<file path="src/rtl/bin_scheduler.sv">
// Bin request scheduler: queues bin requests, launches them one at a time on the
// arithmetic decoder engine, times each operation and hands the decoded bin downstream.
//   IDLE  | no operation in flight, waiting for a queued request
//   ISSUE | head popped, operands on eng_*, eng_start high
//   WAIT  | engine running, cycle counter advancing
//   HOLD  | decoded bin presented on bin_out until bin_ready
module bin_scheduler #(
  parameter int DEPTH = 4,
  parameter int TMAX  = 127
) (
  input  logic       clk,
  input  logic       reset,
  input  logic       req_valid,
  input  logic       req_bypass,
  input  logic [5:0] req_ctx,
  output logic       req_ready,
  output logic       eng_start,
  output logic       eng_bypass,
  output logic [5:0] eng_ctx,
  input  logic       eng_done,
  input  logic       eng_bin,
  output logic       bin_valid,
  output logic       bin_out,
  input  logic       bin_ready,
  output logic [6:0] clock_cycle_count,
  output logic       timeout,
  output logic       busy
);

  localparam int              AW       = $clog2(DEPTH);
  localparam logic [AW-1:0]   PTR_ONE  = AW'(1);
  localparam logic [AW:0]     CNT_ONE  = (AW+1)'(1);
  localparam logic [AW:0]     CNT_FULL = (AW+1)'(DEPTH);
  localparam logic [6:0]      TMAX_C   = 7'(TMAX);
  localparam logic [6:0]      CNT_SAT  = 7'd127;

  typedef enum logic [1:0] {IDLE, ISSUE, WAIT, HOLD} state_e;

  state_e          state_q, state_d;
  logic [6:0]      fifo_mem_q [DEPTH];
  logic [AW-1:0]   wr_ptr_q, wr_ptr_d;
  logic [AW-1:0]   rd_ptr_q, rd_ptr_d;
  logic [AW:0]     count_q, count_d;
  logic [6:0]      cnt_q, cnt_d;
  logic [6:0]      ccc_q, ccc_d;
  logic            bin_out_q, bin_out_d;
  logic            eng_bypass_q, eng_bypass_d;
  logic [5:0]      eng_ctx_q, eng_ctx_d;
  logic            full, empty, push, pop;
  logic [6:0]      head;

  assign full      = (count_q == CNT_FULL);
  assign empty     = (count_q == '0);
  // Gated by the reset pin so the FIFO refuses requests while reset is held.
  assign req_ready = reset & ~full;
  assign push      = req_valid & req_ready;
  assign pop       = (state_q == ISSUE);
  assign head      = fifo_mem_q[rd_ptr_q];

  always_comb begin
    wr_ptr_d = wr_ptr_q;
    rd_ptr_d = rd_ptr_q;
    count_d  = count_q;
    if (push) wr_ptr_d = wr_ptr_q + PTR_ONE;
    if (pop)  rd_ptr_d = rd_ptr_q + PTR_ONE;
    case ({push, pop})
      2'b10:   count_d = count_q + CNT_ONE;
      2'b01:   count_d = count_q - CNT_ONE;
      default: count_d = count_q;
    endcase
  end

  always_ff @(posedge clk) begin
    if (push) fifo_mem_q[wr_ptr_q] <= {req_bypass, req_ctx};
  end

  always_comb begin
    state_d      = state_q;
    cnt_d        = cnt_q;
    ccc_d        = ccc_q;
    bin_out_d    = bin_out_q;
    eng_bypass_d = eng_bypass_q;
    eng_ctx_d    = eng_ctx_q;
    timeout      = 1'b0;
    case (state_q)
      IDLE: begin
        if (!empty) begin
          state_d                   = ISSUE;
          {eng_bypass_d, eng_ctx_d} = head;
        end
      end
      ISSUE: begin
        cnt_d   = 7'd1;
        state_d = WAIT;
      end
      WAIT: begin
        if (eng_done) begin
          bin_out_d = eng_bin;
          ccc_d     = cnt_q;
          state_d   = HOLD;
        end else if (cnt_q == TMAX_C) begin
          timeout = 1'b1;
          ccc_d   = TMAX_C;
          state_d = IDLE;
        end else if (cnt_q != CNT_SAT) begin
          cnt_d = cnt_q + 7'd1;
        end
      end
      HOLD: begin
        // Operands for the next request are staged here so eng_start follows without a gap.
        if (bin_ready) begin
          if (!empty) begin
            state_d                   = ISSUE;
            {eng_bypass_d, eng_ctx_d} = head;
          end else begin
            state_d = IDLE;
          end
        end
      end
      default: state_d = IDLE;
    endcase
  end

  always_ff @(posedge clk or negedge reset) begin
    if (!reset) begin
      state_q      <= IDLE;
      wr_ptr_q     <= '0;
      rd_ptr_q     <= '0;
      count_q      <= '0;
      cnt_q        <= '0;
      ccc_q        <= '0;
      bin_out_q    <= 1'b0;
      eng_bypass_q <= 1'b0;
      eng_ctx_q    <= '0;
    end else begin
      state_q      <= state_d;
      wr_ptr_q     <= wr_ptr_d;
      rd_ptr_q     <= rd_ptr_d;
      count_q      <= count_d;
      cnt_q        <= cnt_d;
      ccc_q        <= ccc_d;
      bin_out_q    <= bin_out_d;
      eng_bypass_q <= eng_bypass_d;
      eng_ctx_q    <= eng_ctx_d;
    end
  end

  assign eng_start         = (state_q == ISSUE);
  assign bin_valid         = (state_q == HOLD);
  assign busy              = (state_q != IDLE) | ~empty;
  assign eng_bypass        = eng_bypass_q;
  assign eng_ctx           = eng_ctx_q;
  assign bin_out           = bin_out_q;
  assign clock_cycle_count = ccc_q;

endmodule

</file>
<file path="config.mk">
export PLATFORM = ihp-sg13g2
export DESIGN_NAME = bin_scheduler
export DESIGN_NICKNAME = d
export VERILOG_FILES = /design/src/rtl/bin_scheduler.sv
export SDC_FILE = /design/constraint.sdc
export NUM_CORES = 1
export LEC_CHECK = 0
export ABC_AREA = 1
export BUFFER_PORTS_ARGS = -buffer_cell sg13g2_buf_2
export CELL_PAD_IN_SITES_DETAIL_PLACEMENT = 1
export CELL_PAD_IN_SITES_GLOBAL_PLACEMENT = 1
export CORE_AREA = 24 24 150 165
export DETAILED_ROUTE_END_ITERATION = 12
export DIE_AREA = 0 0 174 189
export GPL_ROUTABILITY_DRIVEN = 0
export PLACE_DENSITY_LB_ADDON = 0.1
export REMOVE_ABC_BUFFERS = 1
export SYNTH_ARGS = -nofsm -noshare
export SYNTH_HDL_FRONTEND = slang
export SYNTH_SLANG_ARGS = --single-unit
</file>
<file path="constraint.sdc">
create_clock -name clk -period 0.9 [get_ports clk]
set_input_delay 0.135 -clock clk [delete_from_list [all_inputs] [get_ports clk]]
set_output_delay 0.135 -clock clk [all_outputs]
set_load 0.05 [all_outputs]
</file>
==> flow_metrics.tcl, run 1 <==
set metrics [dict create \
    grt_pass1_wl_microns 18070 \
    synth_comb_area_leader "simple AND/OR/NAND/NOR gates" \
    vias 2501 \
    finalInstanceArea_sq_um 7145 \
    vdd_ir_drop_max_mv 15.90 \
    vias_per_cell 5.288 \
    nNetsFinal 483 \
    drcViolationCount 0 \
    synth_most_common_cell "nand2_1" \
    synth_mux_area_share_pct 2.836 \
    antenna-diode-count 0 \
    fin_util_pct 41.75 \
    port_buffers 32 \
    netlist_area_sq_um 5118 \
    netlist_top_cells_count "61 x nand2_1, 59 x dfrbpq_1, 51 x o21ai_1" \
    synth-simple-area-share_pct 20.60 \
    clock_path_buffers 2 \
    cts.sinks 59 \
    ys_seq_area_share_pct 56.47 \
    power_frac_comb_pct 35.7 \
    wire_per_inst_microns 24.05 \
    tritoncts "done" \
    p_switching_mw 3.408 \
    finalClockSkew_ns 0.003172 \
    arrival_ns 1.08 \
    min_period_ns 1.214 \
    synth_xor_area_share_pct 1.985 \
    drive_gt1_share_pct 30.23 \
    end_kind "primary output" \
    synth_warnings 1 \
    rsz0062_at_grt "true" \
    critPathKind "reg2out" \
    power.internal_mw 8.395 \
    start_kind "flop" \
    hp-class "in2reg" \
    clkLatencyLatePin_ns 0.34 \
    p_leak_nw 628.2 \
    synth_compound_area_share_pct 12.16 \
    synth_cells 311 \
    synthDistinctLibCells 25 \
    cp_max_fo 3 \
    hold_viol_final 0 \
    post-route-period-util_pct 134.9 \
    place_ws_ns -0.1407 \
    htreeDepth 4 \
    wirelength_microns 11370 \
    final_cell_count_no_fill 473 \
    placed_area_sq_um 6151 \
    drv_slew 0 \
    hpwl_microns 8127 \
    grt_overflow 0 \
    rows 36 \
    violations "max-fanout violations, negative setup slack" \
    path_clk_slew_ns 0.03 \
    worstMarginPinSlew_ns 0.2935 \
    fillers 1206 \
    fmax_mhz 823.4 \
    numCtsBuffers 17 \
    die_y_microns 189 \
    grt_start_max_net_pins 17 \
    track_usage_pct 4.904 \
    pin_count 33 \
    placed_cells 427 \
    drt_iter0_markers 90 \
    cap_violations 0 \
    ant_nets 0 \
    maxSlewHeadroom_pct 88.29 \
    grt_pass1_vias 2759 \
    status "finished with violations" \
    die_w_microns 174 \
    dieArea_sq_um 32890 \
    p_seq_share_pct 46.3 \
    timing.final.ws_setup_ns -0.3145 \
    setup_viol 62 \
    taps 0 \
    drv_fanout 1 \
    ys_top_cells_by_area "dfrbpq_1 56%, o21ai_1 9.0%, nand2_1 8.6%, inv_1 3.3%, nand3_1 3.0%" \
    synth_top_area_share_pct 56.47 \
    p_sw_share_pct 28.87 \
    yosysTopAreaCell "dfrbpq_1" \
    cp.required_ns 0.76 \
    synth-seq-cells 59 \
    power_density_nw_per_um2 1652 \
    start_util_pct 29.91 \
    core_area_sq_um 17110 \
    syn_area_per_cell_sq_um 16.46 \
    pwr-share-clk_pct 18.1 \
    cts_root_buf "buf_4" \
    antenna_found_initial 0 \
    area_growth_pct 39.60 \
    synth_top_flop_cell "dfrbpq_1" \
    first_pass_iters 4 \
]
## final cells by class
| type | instances | area [sq um] | area share [%] |
|---|---|---|---|
| Inverter | 35 | 206.8 | 2.895 |
| Sequential cell | 59 | 2905 | 40.66 |
| Multi-Input combinational cell | 207 | 2009 | 28.11 |
| Tie cell | 28 | 203.2 | 2.844 |
| Clock inverter | 5 | 27.22 | 0.3809 |
| Clock buffer | 17 | 391.9 | 5.485 |
| Timing Repair Buffer | 122 | 1403 | 19.63 |
## cell usage in the layout (no fill, tap or decap), types with 17 or more instances in the layout
cell type	count
tiehi	28
buf_2	41
inv_1	31
o21ai_1	51
buf_8	34
buf_1	47
nand3_1	17
dfrbpq_1	51
nand2_1	53
## worst paths after layout
kind / endpoint / startpoint / cells after the start / slack (ns)
max in group asynchronous: clock_cycle_count[0] / reset / 4 / 0.36
max reg2reg: clock_cycle_count[5] / cnt_q[1] / 8 / -0.15
min in group asynchronous: eng_ctx[1] / reset / 3 / 0.25
max: timeout / cnt_q[2] / 5 / -0.31
min reg2reg: rd_ptr_q[1] / rd_ptr_q[1] / 1 / 0.29
min: fifo_mem_q[1][6] / req_bypass / 3 / 0.04
## state kept, by name, summed over array words and instances, names as in the netlist, 2 cells and up
name,flops
wr_ptr_q,2
cnt_q,7
rd_ptr_q,2
count_q,3
state_q,2
clock_cycle_count,7
eng_ctx,6
fifo_mem_q,28
## critical path, stage by stage, from the launching register on
cell	delay, ns
dfrbpq_2	0.19
inv_1	0.05
nor3_2	0.11
nand4_1	0.18
nor2_2	0.11
buf_8	0.11
## power groups by stage
| stage | logic [mW] | clock network (mW) | registers [mW] |
|---|---|---|---|
| 3_3_place_gp | 3.52 | 0 | 5.47 |
| 5_1_grt | 4.63 | 2.31 | 5.56 |
| 6_report | 4.21 | 2.13 | 5.46 |
| 3_5_place_dp | 3.55 | 0 | 5.48 |
| 4_1_cts | 4.00 | 2.19 | 5.46 |
| 2_1_floorplan | 1.78 | 0 | 5.78 |
## kinds of logic after synthesis
group                     count (synthesis)
xor gates and xnor gates                  7
muxes                                     8
buffers and inverters                    44
DFF                                      59
AOI/OAI and AO/OA                        68
other                                     1
and+or+nand+nor                         124
## through the flow
stage               TNS, ns  hold slack (ns)  power [mW]
finish               -7.260          0.03953       11.80
global route         -12.49          0.02174       12.50
CTS                  -6.920          0.02894       11.64
detailed placement   -2.923           0.2757       9.032
global placement     -2.748           0.2744       8.987
floorplan            -11.33           0.2320       7.564
## routing by layer
layer | wire, microns | GRT usage, % | vias to the layer above
Metal1 | - | - | 1366
Metal2 | 6764 | 12.67 | 1124
Metal3 | 4578 | 7.500 | 11
Metal4 | 31 | 0.01342 | 0
Metal5 | 0 | 0 | -
## repair_timing
item	4_1_cts	5_1_grt
setup buffers	24	9
hold endpoints to repair	1	0
hold buffers	1	0
pin swaps	14	15
gates resized for setup	43	28
setup endpoints to repair	52	64
Power figures use the tool's default switching activity.
==> inputs of run 2 (changes only) <==
--- a/config.mk
+++ b/config.mk
@@ -15,6 +15,7 @@
 export GPL_ROUTABILITY_DRIVEN = 0
 export PLACE_DENSITY_LB_ADDON = 0.1
 export REMOVE_ABC_BUFFERS = 1
+export SKIP_CTS_REPAIR_TIMING = 1
 export SYNTH_ARGS = -nofsm -noshare
 export SYNTH_HDL_FRONTEND = slang
 export SYNTH_SLANG_ARGS = --single-unit
==> flow_metrics.tcl, run 2 (synthesized netlist as in run 1, its figures left out) <==
set metrics [dict create \
    rows 36 \
    grt.metal2_usage_pct 12.07 \
    fin_util_pct 40.92 \
    fillers 1214 \
    post-route-period-util_pct 135.6 \
    power_density_nw_per_um2 1658 \
    critPathKind "reg2out" \
    clkLatencyLatePin_ns 0.34 \
    largest_reg_flops 28 \
    drv_fanout 1 \
    cp.required_ns 0.76 \
    p_total_mw 11.61 \
    port_buffers 32 \
    drt_iter0_markers 81 \
    ant_nets 0 \
    drcViolationCount 0 \
    cts_root_buf "buf_4" \
    end_kind "primary output" \
    use_metal4_pct 0 \
    wire_per_inst_microns 23.62 \
    core_area_sq_um 17110 \
    clock_path_buffers 2 \
    htreeDepth 4 \
    antenna_found_initial 0 \
    vias_per_cell 5.281 \
    track_usage_pct 4.733 \
    cap_violations 0 \
    pin_count 33 \
    path_clk_slew_ns 0.03 \
    nNetsFinal 483 \
    metal3_usage_pct 7.375 \
    drv_slew 0 \
    grt_pass1_wl_microns 17470 \
    numCtsBuffers 17 \
    min_period_ns 1.220 \
    arrival_ns 1.09 \
    taps 0 \
    mostFrequentLayoutCell "buf_1" \
    die_w_microns 174 \
    setup_viol 60 \
    vdd_ir_drop_max_mv 39.59 \
    cp_max_fo 3 \
    finalClockSkew_ns 0.002669 \
    p_leak_nw 633.7 \
    antenna-diode-count 0 \
    place_ws_ns -0.1407 \
    grt_pass1_vias 2695 \
    area_growth_pct 36.83 \
    dieArea_sq_um 32890 \
    final_cell_count_no_fill 473 \
    first_pass_iters 4 \
    drive_gt1_share_pct 28.54 \
    grt.busiest_layer "Metal2" \
    hold_viol_final 0 \
    cts.sinks 59 \
    worstMarginPinSlew_ns 0.2939 \
    fmax_mhz 819.6 \
    grt_overflow 0 \
    violations "max-fanout violations, negative setup slack" \
    hp-class "in2reg" \
    rsz0062_at_grt "true" \
    start_util_pct 29.91 \
    grt_start_max_net_pins 17 \
    timing.final.ws_setup_ns -0.3201 \
    top_register "fifo_mem_q" \
    vias 2498 \
    status "finished with violations" \
    start_kind "flop" \
    maxSlewHeadroom_pct 88.28 \
    tritoncts "done" \
    hpwl_microns 8127 \
    placed_cells 427 \
    die_y_microns 189 \
    wirelength_microns 11170 \
    mostFrequentLayoutCells "55 x buf_1, 52 x dfrbpq_1, 51 x o21ai_1" \
]
-- run 2: routing by layer --
| layer | routed length (microns) | share of wire, % |
|---|---|---|
| Metal3 | 4500 | 40 |
| Metal2 | 6614 | 59 |
| Metal5 | 0 | 0 |
| Metal4 | 60 | 0.54 |
-- run 2: cell type report --
type	count	area [sq um]	area share, %
tie	28	203.2	2.902
timing repair buffer	122	1268	18.11
clock buffer	17	391.9	5.596
multi-input combinational	207	2001	28.58
clock inverter	5	27.22	0.3886
sequential	59	2903	41.45
inverter	35	208.7	2.979
-- run 2: path summary, 6_finish.rpt --
path | startpoint | endpoint | slack (ns) | depth (start not counted)
hold reg to reg | rd_ptr_q[1] | rd_ptr_q[1] | 0.29 | 1
hold / removal | req_bypass | fifo_mem_q[1][6] | 0.04 | 3
min in group asynchronous | reset | eng_ctx[1] | 0.24 | 3
setup reg to reg | state_q[1] | eng_ctx[2] | -0.14 | 7
setup / recovery | cnt_q[1] | timeout | -0.32 | 5
max in group asynchronous | reset | clock_cycle_count[0] | 0.36 | 4
-- run 2: worst max-delay path, cell delays in order (launching register included) --
cell	delay, ns
dfrbpq_2	0.20
nand2_2	0.05
nor3_2	0.10
nand4_1	0.17
nor2_2	0.12
buf_8	0.11
-- run 2: per-stage QoR --
step	TNS, ns	cell area, sq um	hold slack [ns]
4_1_cts	-4.919	6570	-0.02152
3_5_place_dp	-2.923	6151	0.2757
6_report	-6.403	7004	0.03896
5_1_grt	-11.87	7004	0.02174
2_1_floorplan	-11.33	5215	0.2320
3_3_place_gp	-2.748	6151	0.2744
-- run 2: power by group --
| group | switching, mW | internal, mW |
|---|---|---|
| Combinational | 2.20 | 1.81 |
| Sequential | 0.390 | 5.08 |
| Clock | 0.778 | 1.35 |
| Total | 3.37 | 8.24 |
==> inputs of run 3 (changes only) <==
--- a/config.mk
+++ b/config.mk
@@ -15,6 +15,7 @@
 export GPL_ROUTABILITY_DRIVEN = 0
 export PLACE_DENSITY_LB_ADDON = 0.1
 export REMOVE_ABC_BUFFERS = 1
+export SETUP_SLACK_MARGIN = 0.15
 export SKIP_CTS_REPAIR_TIMING = 1
 export SYNTH_ARGS = -nofsm -noshare
 export SYNTH_HDL_FRONTEND = slang
==> flow_metrics.tcl, run 3 (synthesized netlist as in run 1, its figures left out) <==
set metrics [dict create \
    drive_gt1_share_pct 31.20 \
    cp_num_buf_inv 2 \
    antenna_found_initial 0 \
    mostFrequentLayoutCell "buf_1" \
    mostFrequentLayoutCells "65 x buf_1, 51 x o21ai_1, 47 x nand2_1" \
    area_growth_pct 43.18 \
    nNetsFinal 494 \
    pin_count 33 \
    rr_startpoint "cnt_q[0]" \
    timing.final.ws_setup_ns -0.3232 \
    start_util_pct 29.91 \
    grt_pass1_vias 2695 \
    setup_viol 60 \
    dieArea_sq_um 32890 \
    slowest_stage "dfrbpq_1" \
    power_density_nw_per_um2 1642 \
    tritoncts "done" \
    port_buffers 32 \
    worstMarginPinSlew_ns 0.2909 \
    rows 36 \
    fin_util_pct 42.82 \
    taps 0 \
    final_cell_count_no_fill 484 \
    drt_iter0_markers 100 \
    fillers 1180 \
    finalClockSkew_ns 0.003046 \
    hold_viol_final 0 \
    core_area_sq_um 17110 \
    hp-class "in2reg" \
    start_kind "flop" \
    grt_start_max_net_pins 17 \
    antenna-diode-count 0 \
    grt_overflow 0 \
    cts_root_buf "buf_4" \
    p_leak_nw 626.3 \
    vias 2555 \
    cts.sinks 59 \
    placed_cells 427 \
    clock_path_buffers 2 \
    violations "max-fanout violations, negative setup slack" \
    fmax_mhz 817.5 \
    cp.required_ns 0.76 \
    place_ws_ns -0.1407 \
    die_y_microns 189 \
    die_w_microns 174 \
    vias_per_cell 5.279 \
    status "finished with violations" \
    hpwl_microns 8127 \
    ant_nets 0 \
    arrival_ns 1.09 \
    min_period_ns 1.223 \
    clkLatencyLatePin_ns 0.34 \
    vdd_ir_drop_max_mv 32.31 \
    ff2ff_setup_slack_ns -0.16 \
    htreeDepth 4 \
    largest_reg_flops 28 \
    drv_fanout 1 \
    top_register "fifo_mem_q" \
    path_clk_slew_ns 0.03 \
    crit_start "cnt_q[2]" \
    critPathTopFamily "simple AND/OR/NAND/NOR gates" \
    grt_pass1_wl_microns 17470 \
    post-route-period-util_pct 135.9 \
    rsz0062_at_grt "true" \
    wire_per_inst_microns 23.69 \
    drv_slew 0 \
    cap_violations 0 \
    holdCritStartpoint "req_bypass" \
    first_pass_iters 4 \
    track_usage_pct 4.733 \
    slowest_delay_ns 0.20 \
    drcViolationCount 0 \
    wirelength_microns 11470 \
    maxSlewHeadroom_pct 88.40 \
    cp_max_fo 3 \
    critPathKind "reg2out" \
    end_kind "primary output" \
    numCtsBuffers 17 \
    crit_chain "inv_1 > nor3_2 > nand4_1 > nor2_2 > buf_8" \
]
## run 3: changes by cell type in the layout (fill, tap and decap cells not counted), moves of 10 or more
cell	change
buf_8	+15
buf_2	-13
buf_1	+10
dfrbpq_2	+13
dfrbpq_1	-13
## run 3: worst reg2reg max path, delay by kind of cell (launching register included)
kind	cells	stage delay, ns
AND/OR/NAND/NOR	5	0.42
buffers and inverters	4	0.35
flip-flops	1	0.19
## run 3: cell type report
| cell class | instances | area (sq um) | share of cell area [%] |
|---|---|---|---|
| sequential | 59 | 2927 | 39.94 |
| clock buffer | 17 | 391.9 | 5.348 |
| multi-input combinational | 207 | 2012 | 27.46 |
| timing repair buffer | 133 | 1562 | 21.32 |
| inverter | 35 | 205.0 | 2.798 |
| tie | 28 | 203.2 | 2.773 |
| clock inverter | 5 | 27.22 | 0.3714 |
## run 3: routing by layer
layer / wire length, microns / GRT usage (%) / share of wire, %
Metal2: 6828 / 12.07 / 60
Metal4: 101 / 0 / 0.88
Metal3: 4535 / 7.375 / 40
Metal5: 0 / 0 / 0
## run 3: final timing paths
| kind | cells after the start | end |
|---|---|---|
| setup / recovery | 5 | timeout |
| hold / removal | 3 | fifo_mem_q[1][6] |
| hold reg to reg | 1 | rd_ptr_q[1] |
| setup reg to reg | 9 | cnt_q[5] |
| max in group asynchronous | 4 | clock_cycle_count[0] |
| min in group asynchronous | 3 | eng_ctx[1] |
## run 3: stage by stage
stage          area [sq um]  power [mW]  hold WS, ns  setup TNS (ns)
2_1_floorplan          5215       7.564       0.2320          -11.33
3_5_place_dp           6151       9.032       0.2757          -2.923
5_1_grt                7328       12.75      0.02159          -11.11
6_report               7328       12.03      0.03933          -5.797
4_1_cts                6570       11.21     -0.02152          -4.919
3_3_place_gp           6151       8.987       0.2744          -2.748
## run 3: power by group
| group | switching (mW) | internal [mW] |
|---|---|---|
| logic | 2.24 | 2.11 |
| clock network | 0.775 | 1.35 |
| registers | 0.433 | 5.12 |
| total | 3.45 | 8.58 |
